### src/rtl/adder_fp.sv
// adder_fp: multi-cycle binary32 adder/subtractor with start/busy/ready handshake
module adder_fp (
    input  logic        clk,
    input  logic        rst,
    input  logic        start,
    input  logic        op,
    input  logic [31:0] A,
    input  logic [31:0] B,
    output logic        busy,
    output logic        ready,
    output logic [31:0] Y
);
    typedef enum logic [2:0] {IDLE, UNPACK, ALIGN, ADDSUB, NORM, ROUND, DONE} state_t;
    state_t st, nxt;
    logic [31:0] ra, rb, spv, spc, y_c;
    logic        rop, sp, spf, sg, sub;
    logic [7:0]  el, d, ea, eb, ea_e, eb_e;
    logic [26:0] ml, ms, al, al_c, n, n_c, ga, gb;
    logic [27:0] s, s_c;
    logic [9:0]  ne, e_c, e2;
    logic [4:0]  lz;
    logic [24:0] mr;
    logic        za, zb, ia, ib, na, nb, sa, sb, age, up;
    // state register
    always_ff @(posedge clk or posedge rst)
        if (rst) st <= IDLE;
        else st <= nxt;
    // sequencing and handshake outputs
    always_comb begin
        nxt = st == IDLE ? (start ? UNPACK : IDLE) : st == DONE ? IDLE : state_t'(st + 3'd1);
        busy = st != IDLE && st != DONE;
        ready = st == DONE;
    end
    // decode operands, special-case result and magnitude ordering
    always_comb begin
        ea = ra[30:23];
        eb = rb[30:23];
        za = ea == 8'd0;
        zb = eb == 8'd0;
        ia = &ea && ra[22:0] == 23'd0;
        ib = &eb && rb[22:0] == 23'd0;
        na = &ea && |ra[22:0];
        nb = &eb && |rb[22:0];
        sa = ra[31];
        sb = rb[31] ^ rop;
        ea_e = za ? 8'd0 : ea;
        eb_e = zb ? 8'd0 : eb;
        ga = za ? 27'd0 : {1'b1, ra[22:0], 3'b000};
        gb = zb ? 27'd0 : {1'b1, rb[22:0], 3'b000};
        age = (za ? 31'd0 : ra[30:0]) >= (zb ? 31'd0 : rb[30:0]);
        spf = na | nb | ia | ib | (za & zb);
        spc = (na | nb | (ia & ib & (sa ^ sb))) ? 32'h7FC0_0000 :
              ia ? {sa, 31'h7F80_0000} : ib ? {sb, 31'h7F80_0000} : {sa & sb, 31'd0};
    end
    // align, add/subtract and normalize the magnitudes
    always_comb begin
        al_c = (ms >> d) | {26'd0, |(ms & ~({27{1'b1}} << d))};
        s_c = sub ? {1'b0, ml} - {1'b0, al} : {1'b0, ml} + {1'b0, al};
        lz = 5'd0;
        for (int i = 0; i < 27; i++)
            if (s[i]) lz = 5'(26 - i);
        n_c = s[27] ? {s[27:2], s[1] | s[0]} : s[26:0] << lz;
        e_c = s[27] ? {2'b00, el} + 10'd1 : {2'b00, el} - {5'd0, lz};
    end
    // round to nearest even and pack with underflow/overflow handling
    always_comb begin
        up = n[2] & (n[1] | n[0] | n[3]);
        mr = {1'b0, n[26:3]} + {24'd0, up};
        e2 = ne + {9'd0, mr[24]};
        y_c = n == 27'd0 ? 32'd0 :
              (e2[9] || e2 == 10'd0) ? {sg, 31'd0} :
              (e2 >= 10'd255) ? {sg, 8'hFF, 23'd0} :
              {sg, e2[7:0], mr[24] ? mr[23:1] : mr[22:0]};
    end
    // per-stage pipeline registers and result register
    always_ff @(posedge clk or posedge rst)
        if (rst) begin
            ra <= '0; rb <= '0; rop <= 1'b0;
            sp <= 1'b0; spv <= '0; sg <= 1'b0; sub <= 1'b0;
            el <= '0; ml <= '0; ms <= '0; d <= '0;
            al <= '0; s <= '0; n <= '0; ne <= '0; Y <= '0;
        end else begin
            if (st == IDLE && start) begin
                ra <= A; rb <= B; rop <= op;
            end
            if (st == UNPACK) begin
                sp <= spf;
                spv <= spc;
                sg <= age ? sa : sb;
                sub <= sa ^ sb;
                el <= age ? ea_e : eb_e;
                ml <= age ? ga : gb;
                ms <= age ? gb : ga;
                d <= age ? ea_e - eb_e : eb_e - ea_e;
            end
            if (st == ALIGN) al <= al_c;
            if (st == ADDSUB) s <= s_c;
            if (st == NORM) begin
                n <= n_c;
                ne <= e_c;
            end
            if (st == ROUND) Y <= sp ? spv : y_c;
        end
endmodule

### config.mk
export PLATFORM = ihp-sg13g2
export DESIGN_NAME = adder_fp
export DESIGN_NICKNAME = d
export VERILOG_FILES = /design/src/rtl/adder_fp.sv
export SDC_FILE = /design/constraint.sdc
export NUM_CORES = 1
export LEC_CHECK = 0
export ABC_CLOCK_PERIOD_IN_PS = 6740
export BUFFER_PORTS_ARGS = -buffer_cell sg13g2_buf_2
export CAP_MARGIN = 20
export CORE_MARGIN = 20
export CORE_UTILIZATION = 55
export CTS_BUF_LIST = sg13g2_buf_4
export DETAILED_ROUTE_END_ITERATION = 6
export GPL_ROUTABILITY_DRIVEN = 0
export GPL_TIMING_DRIVEN = 0
export PLACE_DENSITY = 0.74
export SETUP_SLACK_MARGIN = 0.5
export SYNTH_ARGS = -nofsm -noshare
export SYNTH_HDL_FRONTEND = slang
export SYNTH_SLANG_ARGS = --single-unit
export TNS_END_PERCENT = 50
### constraint.sdc
create_clock -name clk -period 6.74 [get_ports clk]
set_input_delay 0.337 -clock clk [delete_from_list [all_inputs] [get_ports clk]]
set_output_delay 0.337 -clock clk [all_outputs]
set_load 0.01 [all_outputs]
==> metrics.md, run 1 <==
| Metric | Value |
|---|---|
| Worst-skew pair later-pin latency | `410 ps` |
| Via Count | `19300` |
| Post-layout util | `0.611` |
| Die width | `293 um` |
| Tot GR Track Use | `0.128` |
| Detailed Routing Iterations Pass 1 | `6` |
| Most used cell, CP | `buf_2` |
| Critical path, cell by cell | `buf_4, buf_1, nor4_2, and2_1, buf_2, buf_8, buf_1, mux2_1, o21ai_1, nand4_1, a221oi_1, buf_2, nand2_1, o21ai_1, nor3_1, nor4_2, a21o_2, nand2_2, a221oi_1, buf_2, or4_1, nand4_1` |
| I/O Buffers | `101` |
| VDD IR max | `11.8 mV` |
| Die area | `0.0861 mm2` |
| DR iter-0 viols | `1616` |
| Max-fanout violation count | `0` |
| Die H | `293 um` |
| Num ports | `102` |
| Upper clock frequency limit | `275 MHz` |
| Final setup vio count | `0` |
| Core area | `0.0631 mm2` |
| Hold_buf cts | `0` |
| Crit start category | `flop` |
| Syn_nets | `2544` |
| Final TNS setup | `0 ps` |
| Detail Route Antenna Nets | `0` |
| Largest stage delay, worst path | `290 ps` |
| Post-synthesis mux area share | `0.124` |
| RSZ-0062 raised after global routing | `false` |
| Pre-CTS worst setup slack | `3160 ps` |
| Synth warn | `1` |
| Power Density | `255 mW/mm2` |
| FF+latch count, synth | `262` |
| Status | `finished clean` |
| Num tapcells | `0` |
| Fin. max-slew vios | `0` |
| Pin count of the biggest net entering global routing | `9` |
| Final Power | `0.00983 W` |
| Post-synthesis compound-gate area fraction | `0.160` |
| Share of cells above drive strength 1 | `0.0921` |
| CP Class | `reg2reg` |
| Crit path capture type | `flop` |
| Ant. Diodes | `0` |
| Synth cell types | `38` |
| Hold WC Path Type | `in2reg` |
| # H-tree levels | `3` |
| Synthesized area | `0.0353 mm2` |
| Sequential area share after synthesis | `0.364` |
| Xor and xnor area share after synthesis | `0.0477` |
| Skew final | `32.0 ps` |
| Remaining DRCs | `0` |
| Max FO, Critical Path | `8` |
| FP Rows | `66` |
| Post-CTS Resized | `0` |
| Placed Cells | `2754` |
| Total CTS buffers | `56` |
| Arrival time at the worst endpoint | `3870 ps` |
| Simple-gate portion of the synthesized area | `0.209` |
| Sink Count | `262` |
| Shortest period the worst path allows | `3630 ps` |
| Synth Instances | `2476` |
| CTS root buf | `buf_4` |
| Leakage | `1720 nW` |
| # fillers | `3412` |
| Initial antenna violation count | `0` |
| Total congestion overflow | `0` |
| Starting Density | `0.559` |
| Worst EP required | `6980 ps` |
| Mean Syn Cell Area | `14.3 um2` |
| Final nets | `2880` |
| CTS tree | `built` |
| Area grow syn2layout | `9.22%` |
| Wire per inst | `30.0 um` |
| Final period utilization | `0.539` |
| Max clock buf depth | `3` |
| Clk pin slew, worst setup/hold paths | `50 ps` |
| Slowest CP cell | `nor4_2` |
| Global-route wire length before repair | `131000 um` |
| Setup WS post-layout | `3110 ps` |
| Slew margin rel. | `0.867` |
| Vias/cell | `6.80` |
| Postcts setup bufs | `0` |
| Post-Layout Cell Count | `2844` |
| Post-DP HPWL | `69400 um` |
| Measured slew at the worst slew-check pin | `333 ps` |
| Final hold vios | `0` |
| Largest family of logic cells by synthesized area | `simple AND/OR/NAND/NOR gates` |
| Total Wirelength | `85200 um` |
| Vias in the first global route | `19000` |
| Max Cap Viol | `0` |
## critical path, delay by kind of cell (launching register included)
family	cells	cell delay (ps)
compound gates	5	790
buf+inv	7	940
flops	1	180
mux	1	220
simple gates	9	1350
## path summary, 6_finish.rpt
path / cells past startpoint / slack, ps / to / start
min: 2 / 130 / ra[5] / A[5]
min in group asynchronous: 4 / 600 / s[11] / rst
min reg2reg: 2 / 290 / Y[10] / Y[10]
max in group asynchronous: 8 / 5250 / rb[11] / rst
max: 22 / 3110 / s[27] / al[5]
max reg2reg: 22 / 3110 / s[27] / al[5]
## cell type report
type	instances	area, um2	share of cell area
clock inverter	33	227	0.00588
clock buffer	57	827	0.0215
sequential	262	12800	0.333
buffer	341	2820	0.0731
timing repair buffer	278	2200	0.0571
inverter	103	561	0.0145
multi-input combinational	1770	19100	0.495
## through the flow
step                      hold WS (ps)  area (um2)
after CTS                         99.1       38600
after global placement             272       36200
final                              127       38600
after floorplan                    262       35300
after global routing              70.2       38600
after detailed placement           275       37500
## Yosys cell counts
library cell  number  area (um2)
dfrbpq_1         262       12800
nor2_1           126         914
and3_2             2        25.4
a22oi_1           75         814
nor4_1            46         501
nor2b_2            1        12.7
mux4_1            17         648
nor2b_1           29         263
buf_1            273        1980
and4_1            10         145
nand3b_1          10         127
xnor2_1           69        1000
a21oi_2            2        29.0
nor3_1            49         445
nor3_2             3        49.0
or3_1             10         127
or4_1              9         131
inv_1            103         561
buf_8             11         259
a21o_2             1        14.5
a221oi_1          37         537
buf_2             46         417
o21ai_1          316        2870
nor4_2             4        87.1
nor2_2             2        21.8
nand2_2            5        54.4
nand2_1          341        2470
mux2_1           206        3740
nand2b_1          47         426
xor2_1            47         682
or2_1             29         263
a21oi_1          111        1010
nand4_1           27         294
and3_1             5        63.5
buf_4             11         160
a21o_1            30         381
and2_1            38         345
nand3_1           66         599
## cell usage in the layout (no fill, tap or decap), types with 5 or more instances in the layout
cell type,instances
nand3b_1,10
nor4_1,46
mux2_1,206
mux4_1,17
dfrbpq_1,262
inv_1,120
nand2_1,341
nand2_2,5
or4_1,9
and3_1,5
and4_1,10
a21o_1,30
buf_2,147
o21ai_1,316
xor2_1,47
and2_1,38
nor2b_1,29
nand3_1,66
nand4_1,27
inv_2,11
xnor2_1,69
buf_4,68
nand2b_1,47
a22oi_1,75
a21oi_1,111
a221oi_1,37
or2_1,29
buf_1,450
or3_1,10
nor3_1,49
buf_8,11
inv_4,5
nor2_1,126
## report_power, final
group	internal [W]	switching, W	total [W]
registers	0.00307	0.000198	0.00327
clock network	0.000334	0.000416	0.000751
logic	0.00241	0.00340	0.00581
total	0.00581	0.00402	0.00983
## state kept, by name (all words and copies together) (netlist names)
register / flops
al: 27
sp: 1
spv: 3
ra: 32
ms: 24
st: 3
sub: 1
ml: 24
sg: 1
rop: 1
ne: 10
el: 8
Y: 32
rb: 32
s: 28
n: 27
d: 8
## routing by layer
metal	vias up	wire length, um	global-route usage
Metal4	43	6720	0.0124
Metal3	1009	39300	0.212
Metal1	9363	-	-
Metal2	8910	38800	0.295
Metal5	-	336	0.000601
## kinds of logic after synthesis
group / count (synthesis)
AOI/OAI and AO/OA: 572
buffers and inverters: 444
xor gates and xnor gates: 116
DFF: 262
and+or+nand+nor: 859
muxes: 223
Note: power is estimated with default switching activity, not from simulation.
==> run 2, diff against run 1 <==
ABC_AREA = 1   (was default)
ABC_CLOCK_PERIOD_IN_PS = 3500   (was 6740)
clock period = 3.5 ns   (was 6.74 ns; I/O delays follow)
==> run 2 against run 1 <==
Register-to-register slack lost 2800 ps. Combinational power grew 57%. Count of clock-buffer cells in the layout unchanged. Non-clock buffer count fell by 19. Flip-flop and latch count did not move. Design area down 1.7%. Worst hold slack better by 120 ps. Clock power is 85% higher.
==> metrics.md, run 2 <==
| Metric | Value |
|---|---|
| Worst-skew pair later-pin latency | `420 ps` |
| Clk pin slew, worst setup/hold paths | `50 ps` |
| Sequential area share after synthesis | `0.399` |
| Placed Area | `0.0342 mm2` |
| Pin count of the biggest net entering global routing | `11` |
| Upper clock frequency limit | `313 MHz` |
| Largest family of logic cells by synthesized area | `simple AND/OR/NAND/NOR gates` |
| Most used cell, CP | `nand2_2` |
| Measured slew at the worst slew-check pin | `383 ps` |
| Synthesized area | `0.0321 mm2` |
| Power Density | `446 mW/mm2` |
| Most area-hungry cell type in the Yosys netlist | `dfrbpq_1` |
| Worst EP required | `3790 ps` |
| Shortest period the worst path allows | `3190 ps` |
| Xor and xnor area share after synthesis | `0.0375` |
| Leakage | `1440 nW` |
| Crit path capture type | `flop` |
| Max Cap Viol | `0` |
| Max clock buf depth | `3` |
| Final period utilization | `0.912` |
| CP Buf/Inv Count | `9` |
| Max FO, Critical Path | `3` |
| Commonest non-fill, non-tap cell in the layout | `nand2_1` |
| Mean Syn Cell Area | `12.6 um2` |
| RSZ-0062 raised after global routing | `true` |
| Post-DP HPWL | `64400 um` |
| Slew margin rel. | `0.847` |
| Commonest non-fill, non-tap cells in the layout | `nand2_1, buf_1, o21ai_1, inv_1, nor2_1` |
| Synth warn | `1` |
| Total congestion overflow | `0` |
| FP Rows | `63` |
| Critical path's top delay family | `simple AND/OR/NAND/NOR gates` |
| Area grow syn2layout | `17.9%` |
| Synth Instances | `2549` |
| Fin. max-slew vios | `0` |
| Count leader, synth | `nand2_1` |
| Synth cell count leaders | `nand2_1, o21ai_1, inv_1` |
| Final hold vios | `0` |
| Simple-gate portion of the synthesized area | `0.276` |
| Die width | `282 um` |
| Core area | `0.0575 mm2` |
| Die area | `0.0794 mm2` |
| FF+latch count, synth | `262` |
| Hold WC Path Type | `in2reg` |
| Global-route wire length before repair | `125000 um` |
| Vias/cell | `6.38` |
| Remaining DRCs | `0` |
| Total Wirelength | `84000 um` |
| Ant. Diodes | `0` |
| DR iter-0 viols | `1513` |
| Num ports | `102` |
| Largest cells by area after synthesis | `dfrbpq_1, nand2_1, o21ai_1, a21oi_1, nor2_1` |
| CP Class | `reg2reg` |
| Final nets | `3107` |
| Area share of the largest cell type after synthesis | `0.399` |
| Detailed Routing Iterations Pass 1 | `5` |
| Share of cells above drive strength 1 | `0.121` |
| Regs by FF count | `Y: 32 flops, ra: 32 flops, rb: 32 flops` |
| Final setup vio count | `0` |
| Main synth FF type | `dfrbpq_1` |
| Wire per inst | `27.4 um` |
| Skew final | `27.6 ps` |
| # H-tree levels | `3` |
| Post-route cell area | `0.0379 mm2` |
| Die H | `282 um` |
| # fillers | `2946` |
| Total CTS buffers | `55` |
| Crit start category | `flop` |
| Final TNS setup | `0 ps` |
| Slowest CP cell | `nand3b_1` |
| Post-synthesis compound-gate area fraction | `0.179` |
| I/O Buffers | `101` |
| Status | `finished clean` |
| Max-fanout violation count | `0` |
| Sink Count | `262` |
| Post-synthesis mux area share | `0.0192` |
| Via Count | `19500` |
| Tot GR Track Use | `0.132` |
| VDD IR max | `12.8 mV` |
| Syn_nets | `2617` |
| Largest stage delay, worst path | `210 ps` |
| Arrival time at the worst endpoint | `3480 ps` |
| Num tapcells | `0` |
| Synth cell types | `31` |
| Starting Density | `0.559` |
| Initial antenna violation count | `0` |
| Vias in the first global route | `18400` |
| CTS root buf | `buf_4` |
| CTS tree | `built` |
| Detail Route Antenna Nets | `0` |
run 2: layout make-up:
| class | count | area, um2 | area share |
|---|---|---|---|
| inverter | 290 | 1610 | 0.0426 |
| clock inverter | 23 | 152 | 0.00402 |
| clock buffer | 57 | 827 | 0.0218 |
| buffer | 167 | 1510 | 0.0399 |
| multi-input combinational | 1830 | 16700 | 0.441 |
| timing repair buffer | 433 | 4250 | 0.112 |
| sequential | 262 | 12800 | 0.339 |
run 2: where the power goes:
group	switching, W	internal (W)
combinational	0.00576	0.00334
clock	0.000766	0.000627
sequential	0.000505	0.00592
run 2: logic make-up after synthesis:
kind of cell | after synthesis
XOR/XNOR | 83
AND/OR/NAND/NOR | 1098
buffers and inverters | 457
multiplexers | 34
flip-flops | 262
AO/OA/AOI/OAI | 615
run 2: worst paths after layout:
path                             from     end  slack (ps)  depth (start not counted)
worst max-delay path             n[3]   Y[22]         310                         33
worst min-delay path            start  rb[29]         250                          6
max in group asynchronous         rst   Y[20]        2370                          7
worst max register to register   n[3]   Y[22]         310                         33
min in group asynchronous         rst   s[24]         490                          4
worst min register to register   d[7]    d[7]         300                          2
run 2: through the flow:
step | cells | utilization | power [W] | setup WS, ps | hold WS [ps]
final | 3062 | 0.660 | 0.0169 | 307 | 249
after global routing | 3062 | 0.660 | 0.0180 | 84.3 | 220
after global placement | 2650 | 0.575 | 0.0140 | -82.5 | 279
after detailed placement | 2806 | 0.595 | 0.0145 | -207 | 282
after floorplan | 2549 | - | 0.0120 | 574 | 268
after CTS | 3007 | 0.640 | 0.0160 | 342 | 152
run 2: routing by layer:
metal | wire length [um] | vias to the layer above | global-route usage
Metal1 | - | 9525 | -
Metal2 | 40200 | 8866 | 0.327
Metal3 | 36200 | 1112 | 0.205
Metal4 | 7010 | 46 | 0.00806
Metal5 | 542 | - | 0.00202
run 2: worst reg2reg max path: cells and delay by family (launching register included):
kind            cells  stage delay [ps]
buf+inv             9              650
xor+xnor            1              150
simple gates       22             1970
compound gates      1              100
flops               1              200
run 2: timing repair:
item | CTS | global route
setup buffers | 56 | 54
hold endpoints to repair | 65 | 0
gates resized for setup | 35 | 135
hold buffers | 65 | 0
pin swaps | 25 | 68
endpoints found under the setup margin | 100 | 116
==> run 3, diff against run 2 <==
ABC_AREA = default   (was 1)
==> run 3 against run 2 <==
Largest power group unchanged. Worst hold slack gained 2.7 ps. Combinational power grew 29%. Critical path type unchanged. Flip-flop and latch count is the same. Sequential power shrank 2%. Core utilization shrank 1.5 points. Critical path depth shrank 6. Fmax grew 2.8%. Highest routed layer unchanged. Design area grew 7.2%. Cell count shrank 2.7%.
==> metrics.md, run 3 (synthesis gave the netlist of run 1 again) <==
| Metric | Value |
|---|---|
| I/O Buffers | `101` |
| Regs by FF count | `Y: 32 flops, ra: 32 flops, rb: 32 flops` |
| Remaining DRCs | `0` |
| Clk pin slew, worst setup/hold paths | `50 ps` |
| Final period utilization | `0.888` |
| Measured slew at the worst slew-check pin | `366 ps` |
| Commonest non-fill, non-tap cell in the layout | `buf_1` |
| Slew margin rel. | `0.854` |
| Max clock buf depth | `3` |
| Detailed Routing Iterations Pass 1 | `5` |
| DR top layer | `Metal5` |
| Core area | `0.0631 mm2` |
| CTS tree | `built` |
| Post-Layout Cell Count | `2978` |
| Worst EP required | `3780 ps` |
| Upper clock frequency limit | `322 MHz` |
| Initial antenna violation count | `0` |
| Num tapcells | `0` |
| Power Density | `478 mW/mm2` |
| Routed Metal2 length | `42800 um` |
| CTS root buf | `buf_4` |
| Final Power | `0.0194 W` |
| Final setup vio count | `0` |
| Shortest period the worst path allows | `3110 ps` |
| Fin. max-slew vios | `0` |
| Critical path's top delay family | `buffers and inverters` |
| Final nets | `3023` |
| Worst-skew pair later-pin latency | `410 ps` |
| Total congestion overflow | `0` |
| DR iter-0 viols | `1823` |
| Hold WC Path Type | `in2async` |
| Largest stage delay, worst path | `240 ps` |
| Share of cells above drive strength 1 | `0.112` |
| Placed Cells | `2751` |
| CP Class | `reg2reg` |
| Vias/cell | `6.81` |
| Global-route wire length before repair | `138000 um` |
| Die width | `293 um` |
| Die H | `293 um` |
| Total CTS buffers | `55` |
| Metal3 wire len | `40300 um` |
| Final hold vios | `0` |
| Slowest CP cell | `nor4_2` |
| Die area | `0.0861 mm2` |
| Max-fanout violation count | `0` |
| Starting Density | `0.559` |
| Most used cell, CP | `buf_1` |
| Max FO, Critical Path | `7` |
| Crit start category | `flop` |
| Leakage | `1640 nW` |
| Skew final | `26.0 ps` |
| Ant. Diodes | `0` |
| Max Cap Viol | `0` |
| Commonest non-fill, non-tap cells in the layout | `buf_1, nand2_1, o21ai_1, dfrbpq_1, mux2_1` |
| Detail Route Antenna Nets | `0` |
| VDD IR max | `14.6 mV` |
| Post-DP HPWL | `69700 um` |
| Num ports | `102` |
| Status | `finished clean` |
| RSZ-0062 raised after global routing | `true` |
| Arrival time at the worst endpoint | `3390 ps` |
| Tot GR Track Use | `0.136` |
| CP Buf/Inv Count | `14` |
| Wire per inst | `30.6 um` |
| # H-tree levels | `3` |
| Total Wirelength | `91000 um` |
| WL Metal4 | `7600 um` |
| Sink Count | `262` |
| FP Rows | `66` |
| Vias in the first global route | `19400` |
| Crit path capture type | `flop` |
| Via Count | `20300` |
| Pin count of the biggest net entering global routing | `9` |
| Area grow syn2layout | `15.2%` |
[run 3: cell count changes in the layout (fill, tap and decap cells not counted), moves of 59 or more]
cell,before,now
nand2_2,87,7
inv_1,292,118
nand2_1,429,339
nand3_1,125,66
buf_2,118,182
mux2_1,34,200
a21oi_1,240,106
nor2_1,261,124
buf_1,382,476
[run 3: area by class of cell]
cell class | count | area (um2)
sequential | 262 | 12800
timing repair buffer | 422 | 4100
buffer | 341 | 2950
fill | 3267 | 22400
clock inverter | 23 | 145
clock buffer | 57 | 827
inverter | 103 | 562
multi-input combinational | 1770 | 19200
[run 3: stage by stage]
step                      instance area, um2  TNS [ps]  hold slack [ps]  utilization  worst slack, ps
after global placement                 36200     -8570              272        0.574             -143
after CTS                              40100         0              254        0.635              484
after detailed placement               37500      -356              275        0.594            -66.4
after floorplan                        35300         0              262            -              506
after global routing                   40700         0              252        0.644              228
final                                  40700         0              251        0.644              393
[run 3: repair_timing]
action,4_1_cts,5_1_grt
hold buffers,65,0
pin swaps,26,44
hold endpoints to repair,65,0
gates resized for setup,46,57
endpoints found under the setup margin,104,112
setup buffers,50,32
[run 3: worst paths after layout]
path,from,end,slack (ps),cells past startpoint
worst max register to register,al[5],s[21],390,27
worst min-delay path,rst,s[9],250,3
min in group clk,Y[1],Y[1],280,2
worst min register to register,Y[1],Y[1],280,2
max in group asynchronous,rst,Y[13],2280,7
worst max-delay path,al[5],s[21],390,27
[run 3: layer usage]
layer | track usage | vias to the layer above
Metal1 | - | 9638
Metal2 | 0.327 | 9458
Metal3 | 0.215 | 1138
Metal4 | 0.0124 | 36
Metal5 | 0.00104 | -
[run 3: report_power, final]
group	internal, W	switching [W]
Sequential	0.00591	0.000402
Combinational	0.00499	0.00673
Clock	0.000625	0.000789
[run 3: tightest hold or removal path, delay by kind of cell]
kind | cells | cell delay [ps]
buffers and inverters | 3 | 330
